`src/rtl/pipe_ctrl.sv`:
```
// Pipeline controller: per-stage stall/flush, branch redirect, single-level interrupt with EPC, stall counter.
// Latency: stall/flush/redirect/ack are combinational from inputs and state; EPC, ISR flag and counter update on the clock edge.
// Backpressure: the highest requesting stage holds every stage below it; redirects and interrupt takes wait while their stage is held.
module pipe_ctrl #(
    parameter int          STAGES    = 5,
    parameter int          AW        = 32,
    parameter int          BR_STAGE  = 1,
    parameter int          INT_STAGE = 2,
    parameter logic [31:0] INT_VEC   = 32'h8000_0004,
    parameter int          CNT_W     = 16
) (
    input  logic              clk,
    input  logic              rst,
    input  logic [STAGES-1:0] stall_req_i,
    input  logic              br_taken_i,
    input  logic [AW-1:0]     br_addr_i,
    input  logic              int_req_i,
    input  logic              int_en_i,
    input  logic              eret_i,
    input  logic [AW-1:0]     epc_pc_i,
    input  logic              clr_cnt_i,
    output logic [STAGES-1:0] stall_o,
    output logic [STAGES-1:0] flush_o,
    output logic              redirect_o,
    output logic [AW-1:0]     redirect_addr_o,
    output logic              int_ack_o,
    output logic              in_isr_o,
    output logic [AW-1:0]     epc_o,
    output logic [CNT_W-1:0]  stall_cnt_o
);

    localparam logic [STAGES-1:0] BR_MASK   = STAGES'((1 << BR_STAGE) - 1);
    localparam logic [STAGES-1:0] INT_MASK  = STAGES'((1 << INT_STAGE) - 1);
    localparam logic [AW-1:0]     INT_VEC_A = AW'(INT_VEC);

    typedef enum logic [1:0] {IDLE, PEND, ISR} state_t;

    state_t            state_q, state_d;
    logic [AW-1:0]     epc_q;
    logic [CNT_W-1:0]  cnt_q;
    logic [STAGES-1:0] req_stall;
    logic              br_vld;
    logic              take;
    logic              ret;

    // A stage is held when it or any later stage requests a stall.
    always_comb begin
        req_stall = '0;
        for (int i = 0; i < STAGES; i++) begin
            req_stall[i] = |(stall_req_i >> i);
        end
    end

    always_comb begin
        state_d         = state_q;
        stall_o         = '0;
        flush_o         = '0;
        redirect_o      = 1'b0;
        redirect_addr_o = '0;
        int_ack_o       = 1'b0;
        br_vld          = 1'b0;
        take            = 1'b0;
        ret             = 1'b0;
        if (rst) begin
            stall_o = req_stall;
            br_vld  = br_taken_i & ~req_stall[BR_STAGE];
            take    = (state_q == PEND) & ~req_stall[INT_STAGE] & ~br_vld & int_en_i;
            ret     = (state_q == ISR) & eret_i & ~req_stall[INT_STAGE] & ~br_vld;

            if (br_vld) begin
                stall_o         = stall_o & ~BR_MASK;
                redirect_o      = 1'b1;
                redirect_addr_o = br_addr_i;
            end else if (take) begin
                stall_o         = stall_o & ~INT_MASK;
                redirect_o      = 1'b1;
                redirect_addr_o = INT_VEC_A;
                int_ack_o       = 1'b1;
            end else if (ret) begin
                stall_o         = stall_o & ~INT_MASK;
                redirect_o      = 1'b1;
                redirect_addr_o = epc_q;
            end

            // Bubble goes into the first stage after the held block.
            for (int i = 1; i < STAGES; i++) begin
                flush_o[i] = stall_o[i-1] & ~stall_o[i];
            end
            if (br_vld) begin
                flush_o = flush_o | BR_MASK;
            end else if (take || ret) begin
                flush_o = flush_o | INT_MASK;
            end

            case (state_q)
                IDLE:    if (int_req_i && int_en_i) state_d = PEND;
                PEND:    if (take) state_d = ISR;
                ISR:     if (ret) state_d = IDLE;
                default: state_d = IDLE;
            endcase
        end
    end

    always_ff @(posedge clk or negedge rst) begin
        if (!rst) begin
            state_q <= IDLE;
            epc_q   <= '0;
            cnt_q   <= '0;
        end else begin
            state_q <= state_d;
            if (take) begin
                epc_q <= epc_pc_i;
            end
            if (clr_cnt_i) begin
                cnt_q <= '0;
            end else if (stall_o[0] && (cnt_q != {CNT_W{1'b1}})) begin
                cnt_q <= cnt_q + CNT_W'(1);
            end
        end
    end

    assign in_isr_o    = (state_q == ISR);
    assign epc_o       = epc_q;
    assign stall_cnt_o = cnt_q;

endmodule

```
`config.mk`:
```
export PLATFORM = asap7
export DESIGN_NAME = pipe_ctrl
export DESIGN_NICKNAME = d
export VERILOG_FILES = /design/src/rtl/pipe_ctrl.sv
export SDC_FILE = /design/constraint.sdc
export NUM_CORES = 1
export LEC_CHECK = 0
export ABC_CLOCK_PERIOD_IN_PS = 360
export BUFFER_PORTS_ARGS = -buffer_cell BUFx2_ASAP7_75t_R
export CAP_MARGIN = 10
export CORE_ASPECT_RATIO = 0.5
export CORE_UTILIZATION = 53
export CORNER = BC
export DETAILED_ROUTE_END_ITERATION = 6
export PLACE_DENSITY_LB_ADDON = 0.3
export SLEW_MARGIN = 20
export SYNTH_ARGS = -nofsm -noshare
export SYNTH_HDL_FRONTEND = slang
export SYNTH_SLANG_ARGS = --single-unit
export TNS_END_PERCENT = 1
```
`constraint.sdc`:
```
# times in ps, capacitances in fF
create_clock -name clk -period 360 [get_ports clk]
set_input_delay 18 -clock clk [delete_from_list [all_inputs] [get_ports clk]]
set_output_delay 18 -clock clk [all_outputs]
set_load 5 [all_outputs]
```
==> impl_metrics.yaml, run 1 <==
status:
  status: "finished, final reports clean"
power:
  peakVddDrop_mv: 4.32
  p_per_area_mw_per_mm2: 14700
  p_leak_nw: 37.0
sta:
  worstMarginPinSlew_ps: 161
  slew_viol_final: 0
  tns_ps: 0
  max_freq_mhz: 3540
  finalWorstSetupSlack_ps: 77.9
  clock_skew_ps: 2.27
  final.min_clock_period_ps: 282
  slew_headroom: 0.498
  min_period_over_period: 0.784
  rsz0062_at_grt: "false"
  finalSetupViolCount: 0
  hold_viol: 0
global_routing:
  grt_pass1_wl_um: 2010
  grt_usage: 0.115
  grt-ovfl-total: 0
  grt_max_degree: 67
  grt_pass1_vias: 4502
yosys:
  synth_top_area_share: 0.401
  synthAdderAreaFrac: 0
  avgSynthCellArea_um2: 0.127
  synth_compound_area_frac: 0.253
  synthTopCellsByCount: "INVx1 (54), DFFASRHQNx1 (50), AO21x1 (45)"
  synth_comb_area_leader: "compound AO/OA/AOI/OAI gates"
  ys_ff_latch: 50
  syn-instance-count: 373
  yosys_warnings: 1
  yosys-top-cells-area: "DFFASRHQNx1 (40%), AO21x1 (8.3%), NOR2x1 (8.0%)"
  synth_area_um2: 47.2
  seq_area_frac_synth: 0.401
  synth_top_cell_by_area: "DFFASRHQNx1"
  synthSimpleGateAreaFrac: 0.248
  synth_ff_type: "DFFASRHQNx1"
  synthXorXnorAreaFrac: 0
  yosysMostFrequentCell: "INVx1"
  ys_types: 30
  synth-async-reset-ratio: 1.00
run:
  maxCapViolCount: 0
setup_path:
  endpoint_kind: "primary output"
  cp.required_ps: 342
  cp-start-kind: "flip-flop"
  crit_type: "reg2out"
  critPathMaxFanout: 33
  critPathArrivalTime_ps: 264
cells_and_area:
  nNetsFinal: 716
  drive_gt1_frac: 0.499
  synthToLayoutAreaGrowth_pct: 42.5
  diodes: 0
  post-route-util: 0.782
  fillers: 448
detailed_routing:
  dr_total_vias: 4667
  drc: 0
  final_antenna_net_count: 0
  dr.first_iter.drc_count: 178
  vias_per_cell: 6.77
  wirelength_um: 1230
  wl_per_cell_um: 1.78
  drtPass1Iterations: 4
clock_network:
  cts_resized: 0
  cts_sinks: 50
  clk_path_buf_depth: 2
  clkTransAtPathRegs_ps: 20
  h-tree-depth: 2
  cts_buffers: 5
  root_buffer: "BUFx4"
  cts_tree: "built"
  cts_setup_buffers: 0
  clock_latency_ps: 43
die:
  coreArea_um2: 86.1
  die_x_um: 15.3
  initial_core_util: 0.549
  ios: 169
  die-area_um2: 133
  fp.dieH_um: 8.68
  num_rows: 24
placement:
  gp_congestion: 0.551
  io_buffers: 168
  pre_cts_ws_ps: 116
  hpwlAfterDp_um: 851
hold_path:
  worstHoldPathType: "in2async"
-- worst max-delay path, stage by stage (launching register included) --
cell and delay, ps:
DFFASRHQNx1 51, INVx1 22, AND3x1 28, AND2x2 44, AO32x1 31, AND2x2 16
BUFx2 19
-- metrics by stage --
step | instance area (um^2) | total power [mW] | hold slack, ps | cells
floorplan | 49.4 | 0.695 | 1.10 | 422
global route | 67.3 | 1.02 | 1.89 | 689
global placement | 61.2 | 0.826 | 27.1 | 612
finish | 67.3 | 0.989 | 0.930 | 689
CTS | 67.3 | 0.985 | 1.01 | 689
detailed placement | 61.2 | 0.830 | 27.0 | 612
-- layer usage --
| layer | track usage | routed length (um) | up-vias | share of wire |
|---|---|---|---|---|
| M1 | - | - | 1753 | - |
| M2 | 0.226 | 371 | 2396 | 0.30 |
| M3 | 0.222 | 586 | 390 | 0.48 |
| M4 | 0.0572 | 161 | 128 | 0.13 |
| M5 | 0.0595 | 107 | 0 | 0.087 |
| M6 | 0 | 0 | 0 | 0 |
| M7 | 0 | 0 | - | 0 |
-- state kept, by name, summed over array words and instances (netlist names) --
name and count:
stall_cnt_o 16, state_q 2, epc_o 32
-- power breakdown --
part	internal (mW)	total (mW)	switching (mW)	leakage, nW
clock network	0.0724	0.141	0.0687	0.886
logic	0.206	0.489	0.283	30.3
registers	0.295	0.359	0.0632	5.77
total	0.574	0.989	0.415	37.0
-- cell type report --
| type | instances | area, um^2 | area share |
|---|---|---|---|
| timing repair buffer | 240 | 17.7 | 0.262 |
| inverter | 54 | 2.36 | 0.0351 |
| tie | 50 | 2.19 | 0.0325 |
| tap | 48 | 1.40 | 0.0208 |
| multi-input combinational | 239 | 23.7 | 0.352 |
| clock inverter | 1 | 0.0729 | 0.00108 |
| clock buffer | 7 | 0.977 | 0.0145 |
| sequential | 50 | 19.0 | 0.282 |
-- worst paths after layout --
check / start / end / slack [ps] / cells past startpoint
max reg2reg: stall_cnt_o[3] / stall_cnt_o[14] / 134 / 5
min reg2reg: stall_cnt_o[15] / stall_cnt_o[15] / 46 / 1
min in group clk: clr_cnt_i / stall_cnt_o[15] / 2 / 4
max in group asynchronous: rst / epc_o[15] / 286 / 3
max: state_q[1] / redirect_addr_o[14] / 78 / 6
min: rst / state_q[0] / 0.9 / 2
-- repair_timing --
action / in CTS / in global routing
endpoints found under the setup margin: 0 / 0
hold buffers: 69 / 0
hold endpoints to repair: 52 / 0
-- cells in the final DEF (no fill, tap or decap), drive strengths merged, types with 2 or more instances in the layout --
cell,n
NOR2,43
AOI21,4
AO32,32
AND4,3
OA211,12
TIEHI,50
OR5,2
OA21,8
AND3,17
AND2,40
BUF,247
OR4,3
OR2,3
AO31,4
AO21,45
NAND2,12
DFFASRHQN,50
OR3,5
INV,55
-- kinds of logic after synthesis --
group                  Yosys count
flip-flops                      50
AND/OR/NAND/NOR                130
AO/OA/AOI/OAI                  109
other                            1
buffers and inverters           83
(Power assumes the default switching activity.)
==> inputs of run 2 (changes only) <==
- ABC_CLOCK_PERIOD_IN_PS: 360 -> 270
- CORE_UTILIZATION: 53 -> 49
- clock period: 360 -> 270 ps (I/O delays scaled with it)
==> run 2 against run 1 <==
Clock power up 29%; worst setup slack worse by 63 ps; combinational power up 33%; register-to-register slack worse by 84 ps; worst hold slack better by 2.9 ps; clock skew up 0.50 ps; non-clock buffer count up 8; die area up 6.7%; routed wire length down 1.4%; critical path depth unchanged; global-route usage down 0.89 points; largest power group unchanged.
==> impl_metrics.yaml, run 2 (synthesized netlist as in run 1, its figures left out) <==
setup_path:
  critPathMaxFanout: 33
  critPathArrivalTime_ps: 241
  cp.required_ps: 257
  crit_type: "reg2out"
  reg2reg_depth: 5
  cp-start-kind: "flip-flop"
  endpoint_kind: "primary output"
cells_and_area:
  fin_area_um2: 68.1
  post-route-util: 0.730
  nNetsFinal: 724
  drive_gt1_frac: 0.505
  layout_commonest_cell: "BUFx2"
  layout_common_cells: "BUFx2 (240), INVx1 (54), DFFASRHQNx1 (50), TIEHIx1 (50), AO21x1 (45)"
  instances_no_fill: 699
  synthToLayoutAreaGrowth_pct: 44.2
  largest_reg_flops: 32
  diodes: 0
  fillers: 555
sta:
  min_period_over_period: 0.943
  tns_ps: 0
  max_freq_mhz: 3930
  rsz0062_at_grt: "false"
  worstMarginPinSlew_ps: 97.8
  hold_viol: 0
  clock_skew_ps: 2.76
  slew_viol_final: 0
  final.min_clock_period_ps: 255
  finalSetupViolCount: 0
  slew_headroom: 0.694
detailed_routing:
  drt-m2-wl_um: 368
  dr.first_iter.drc_count: 138
  wl_m4_um: 146
  vias_per_cell: 6.56
  final_antenna_net_count: 0
  dr_total_vias: 4587
  wl_per_cell_um: 1.73
  dr_wl_m3_um: 578
  drtPass1Iterations: 4
  drc: 0
  wirelength_um: 1210
run:
  maxCapViolCount: 0
clock_network:
  clkTransAtPathRegs_ps: 20
  cts_sinks: 50
  clock_latency_ps: 43
  root_buffer: "BUFx4"
  cts_buffers: 5
  cts_setup_buffers: 0
  cts_tree: "built"
  h-tree-depth: 2
  clk_path_buf_depth: 2
placement:
  dp.cells: 619
  io_buffers: 168
  gp_congestion: 0.558
  place_area_um2: 61.7
  hpwlAfterDp_um: 909
power:
  power.internal_mw: 0.764
  p_comb_frac: 0.496
  switchingPower_mw: 0.542
  p_leak_nw: 37.7
  peakVddDrop_mv: 5.25
  swShare: 0.415
  sequentialPowerShare: 0.364
  power_frac_clock: 0.139
  p_per_area_mw_per_mm2: 19200
global_routing:
  grt_pass1_vias: 4452
  grt_usage: 0.106
  grt-ovfl-total: 0
  grt_max_degree: 43
  grt_pass1_wl_um: 1950
status:
  status: "finished, final reports clean"
die:
  ios: 169
  fp.dieH_um: 8.94
  die_x_um: 15.9
  initial_core_util: 0.506
  num_rows: 25
  coreArea_um2: 93.3
  die-area_um2: 142
hold_path:
  hold_depth: 4
  worstHoldPathType: "in2reg"
## run 2: changes by cell type in the layout (fill, tap and decap cells not counted), sizes merged
cell | previous run | this run
BUF | 247 | 256
INV | 55 | 54
## run 2: worst max-delay path: stages (launching register included)
cell	delay [ps]
DFFASRHQNx1	50
INVx1	21
AND3x1	29
AND2x4	31
AO32x1	26
AND2x2	15
BUFx2	19
## run 2: final cells by class
class / count / area, um^2 / share of cell area
clock buffers: 8 / 1.04 / 0.0152
flip-flops and latches: 50 / 19.0 / 0.278
inverters: 54 / 2.36 / 0.0347
multi-input cells: 239 / 23.7 / 0.348
repair buffers: 248 / 18.4 / 0.270
tie cells: 50 / 2.19 / 0.0321
well taps: 50 / 1.46 / 0.0214
## run 2: what timing repair did
item | 4_1_cts | 5_1_grt
endpoints found under the hold margin | 44 | 1
endpoints found under the setup margin | 1 | 0
resized for setup | 1 | 0
hold buffers | 71 | 1
## run 2: stage by stage
stage	hold slack, ps	total power, mW	worst slack (ps)
2_1_floorplan	-3.40	0.927	65.0
3_3_place_gp	22.8	1.10	53.0
3_5_place_dp	22.4	1.11	50.1
4_1_cts	1.12	1.31	17.5
5_1_grt	2.37	1.35	6.46
6_report	3.82	1.31	15.3
## run 2: path summary, 6_finish.rpt
path | start | endpoint | slack, ps
max in group asynchronous | rst | epc_o[6] | 221
worst max-delay path | state_q[1] | redirect_addr_o[11] | 15
worst max register to register | stall_cnt_o[3] | stall_cnt_o[14] | 49
worst min-delay path | epc_pc_i[5] | epc_o[5] | 4
min in group asynchronous | rst | stall_cnt_o[4] | 6
worst min register to register | epc_o[5] | epc_o[5] | 53
## run 2: power groups by stage
stage / Clock (mW) / Sequential (mW) / Combinational [mW]
after floorplan: 0 / 0.468 / 0.459
after global placement: 0 / 0.483 / 0.619
after detailed placement: 0 / 0.483 / 0.625
after CTS: 0.184 / 0.476 / 0.649
after global routing: 0.193 / 0.482 / 0.674
final: 0.182 / 0.476 / 0.648
## run 2: routing by layer
| layer | part of all wire | track usage |
|---|---|---|
| M7 | 0 | 0 |
| M6 | 0 | 0 |
| M5 | 0.096 | 0.0527 |
| M4 | 0.12 | 0.0466 |
| M3 | 0.48 | 0.217 |
| M2 | 0.30 | 0.202 |
==> inputs of run 3 (changes only) <==
- CORE_MARGIN: unset -> 1.2
- PLACE_DENSITY: unset -> 0.82
- PLACE_DENSITY_LB_ADDON: 0.3 -> unset
==> run 3 against run 2 <==
Clock skew is 0.072 ps higher; non-clock buffer count is 3 lower; sequential power hardly changed; combinational power hardly changed; register-to-register slack hardly changed; via count is 0.61% lower; sequential cell count stayed put; die area is 7.1% higher; core utilization is 0.55 points lower; final cell count is 0.43% lower; largest power group unchanged; clock-buffer cell count is 2 lower; power is 2.1% lower.
==> impl_metrics.yaml, run 3 (synthesized netlist as in run 1, its figures left out) <==
sta:
  rsz0062_at_grt: "false"
  clock_skew_ps: 2.84
  tns_ps: 0
  final.min_clock_period_ps: 255
  max_freq_mhz: 3930
  worstMarginPinSlew_ps: 91.2
  min_period_over_period: 0.943
  slew_headroom: 0.715
  hold_viol: 0
  whs_ps: 1.38
  finalWorstSetupSlack_ps: 15.5
  slew_viol_final: 0
  finalSetupViolCount: 0
die:
  die_x_um: 16.3
  num_rows: 25
  ios: 169
  fp.dieH_um: 9.34
  die-area_um2: 152
  initial_core_util: 0.506
  coreArea_um2: 93.3
cells_and_area:
  instances_no_fill: 696
  nNetsFinal: 721
  largest_reg_flops: 32
  diodes: 0
  fin_area_um2: 67.6
  layout_common_cells: "BUFx2 (239), INVx1 (54), DFFASRHQNx1 (50), TIEHIx1 (50), AO21x1 (45)"
  layout_commonest_cell: "BUFx2"
  post-route-util: 0.724
  drive_gt1_frac: 0.503
  synthToLayoutAreaGrowth_pct: 43.1
detailed_routing:
  dr_total_vias: 4559
  final_antenna_net_count: 0
  dr_wl_m3_um: 613
  top_layer_used: "M5"
  dr.first_iter.drc_count: 100
  drc: 0
  drt-m2-wl_um: 367
  wl_m4_um: 119
  wl_per_cell_um: 1.74
  vias_per_cell: 6.55
  wirelength_um: 1210
  drtPass1Iterations: 4
setup_path:
  critPathArrivalTime_ps: 241
  crit_path_top_delay_cell: "DFFASRHQNx1"
  cp.required_ps: 257
  endpoint_kind: "primary output"
  critPathMaxFanout: 33
  cp-start-kind: "flip-flop"
  crit_type: "reg2out"
  crit_chain: "INVx1 -> AND3x1 -> AND2x4 -> AO32x1 -> AND2x2 -> BUFx2"
  cp_slowest_stage_delay_ps: 49
placement:
  gp_congestion: 0.568
  pre_cts_ws_ps: 50.8
  io_buffers: 168
  place_area_um2: 61.5
  hpwlAfterDp_um: 902
  dp.cells: 617
status:
  status: "finished, final reports clean"
global_routing:
  grt_max_degree: 42
  grt_usage: 0.0977
  grt-ovfl-total: 0
  grt_pass1_vias: 4420
  grt_pass1_wl_um: 1990
power:
  p_leak_nw: 37.2
  p_per_area_mw_per_mm2: 18900
  peakVddDrop_mv: 5.32
  power_mw: 1.28
clock_network:
  clk_path_buf_depth: 2
  cts_buffers: 5
  clock_latency_ps: 44
  cts_sinks: 50
  root_buffer: "BUFx4"
  h-tree-depth: 2
  clkTransAtPathRegs_ps: 20
  cts_tree: "built"
run:
  maxCapViolCount: 0
hold_path:
  worstHoldPathType: "in2reg"
## run 3: cell count changes in the layout (fill, tap and decap cells not counted)
cell    before  now
BUFx3        5    4
BUFx8        3    1
BUFx2      240  239
BUFx6f       3    2
INVx3        0    2
## run 3: per-layer routing
metal,GRT usage,up-vias
M5,0.0456,0
M7,0,-
M1,-,1763
M6,0,0
M2,0.184,2291
M4,0.0351,136
M3,0.210,369
## run 3: cell type report
type | count | area, um^2
Clock buffer | 6 | 0.685
Inverter | 54 | 2.36
Sequential cell | 50 | 19.0
Multi-Input combinational cell | 239 | 23.7
Tap cell | 50 | 1.46
Timing Repair Buffer | 245 | 18.1
Fill cell | 525 | 25.7
Tie cell | 50 | 2.19
Clock inverter | 2 | 0.146
## run 3: path summary, 6_finish.rpt
kind                                      from            endpoint  slack, ps  depth (start not counted)
min in group asynchronous                  rst      stall_cnt_o[1]         12                          3
worst min register to register        epc_o[5]            epc_o[5]         53                          2
worst max register to register  stall_cnt_o[3]     stall_cnt_o[14]         48                          5
worst min-delay path                  int_en_i          state_q[0]          1                          4
worst max-delay path                state_q[1]  redirect_addr_o[6]         15                          6
max in group asynchronous                  rst           epc_o[14]        224                          3
## run 3: repair_timing
action / CTS / global route
hold buffers: 71 / 0
gates resized for setup: 0 / 1
hold endpoints to repair: 49 / 0
setup buffers: 0 / 0
setup endpoints to repair: 0 / 35
## run 3: report_power, final
part           switching [mW]  internal (mW)  total [mW]
registers              0.0797          0.394       0.474
logic                   0.374          0.275       0.649
clock network          0.0909         0.0653       0.156
total                   0.545          0.734        1.28
## run 3: critical path: cells and delay by family (launching register included)
kind,cells,cell delay (ps)
AO/OA/AOI/OAI,1,26
AND/OR/NAND/NOR,3,75
flip-flops,1,49
buffers and inverters,2,40
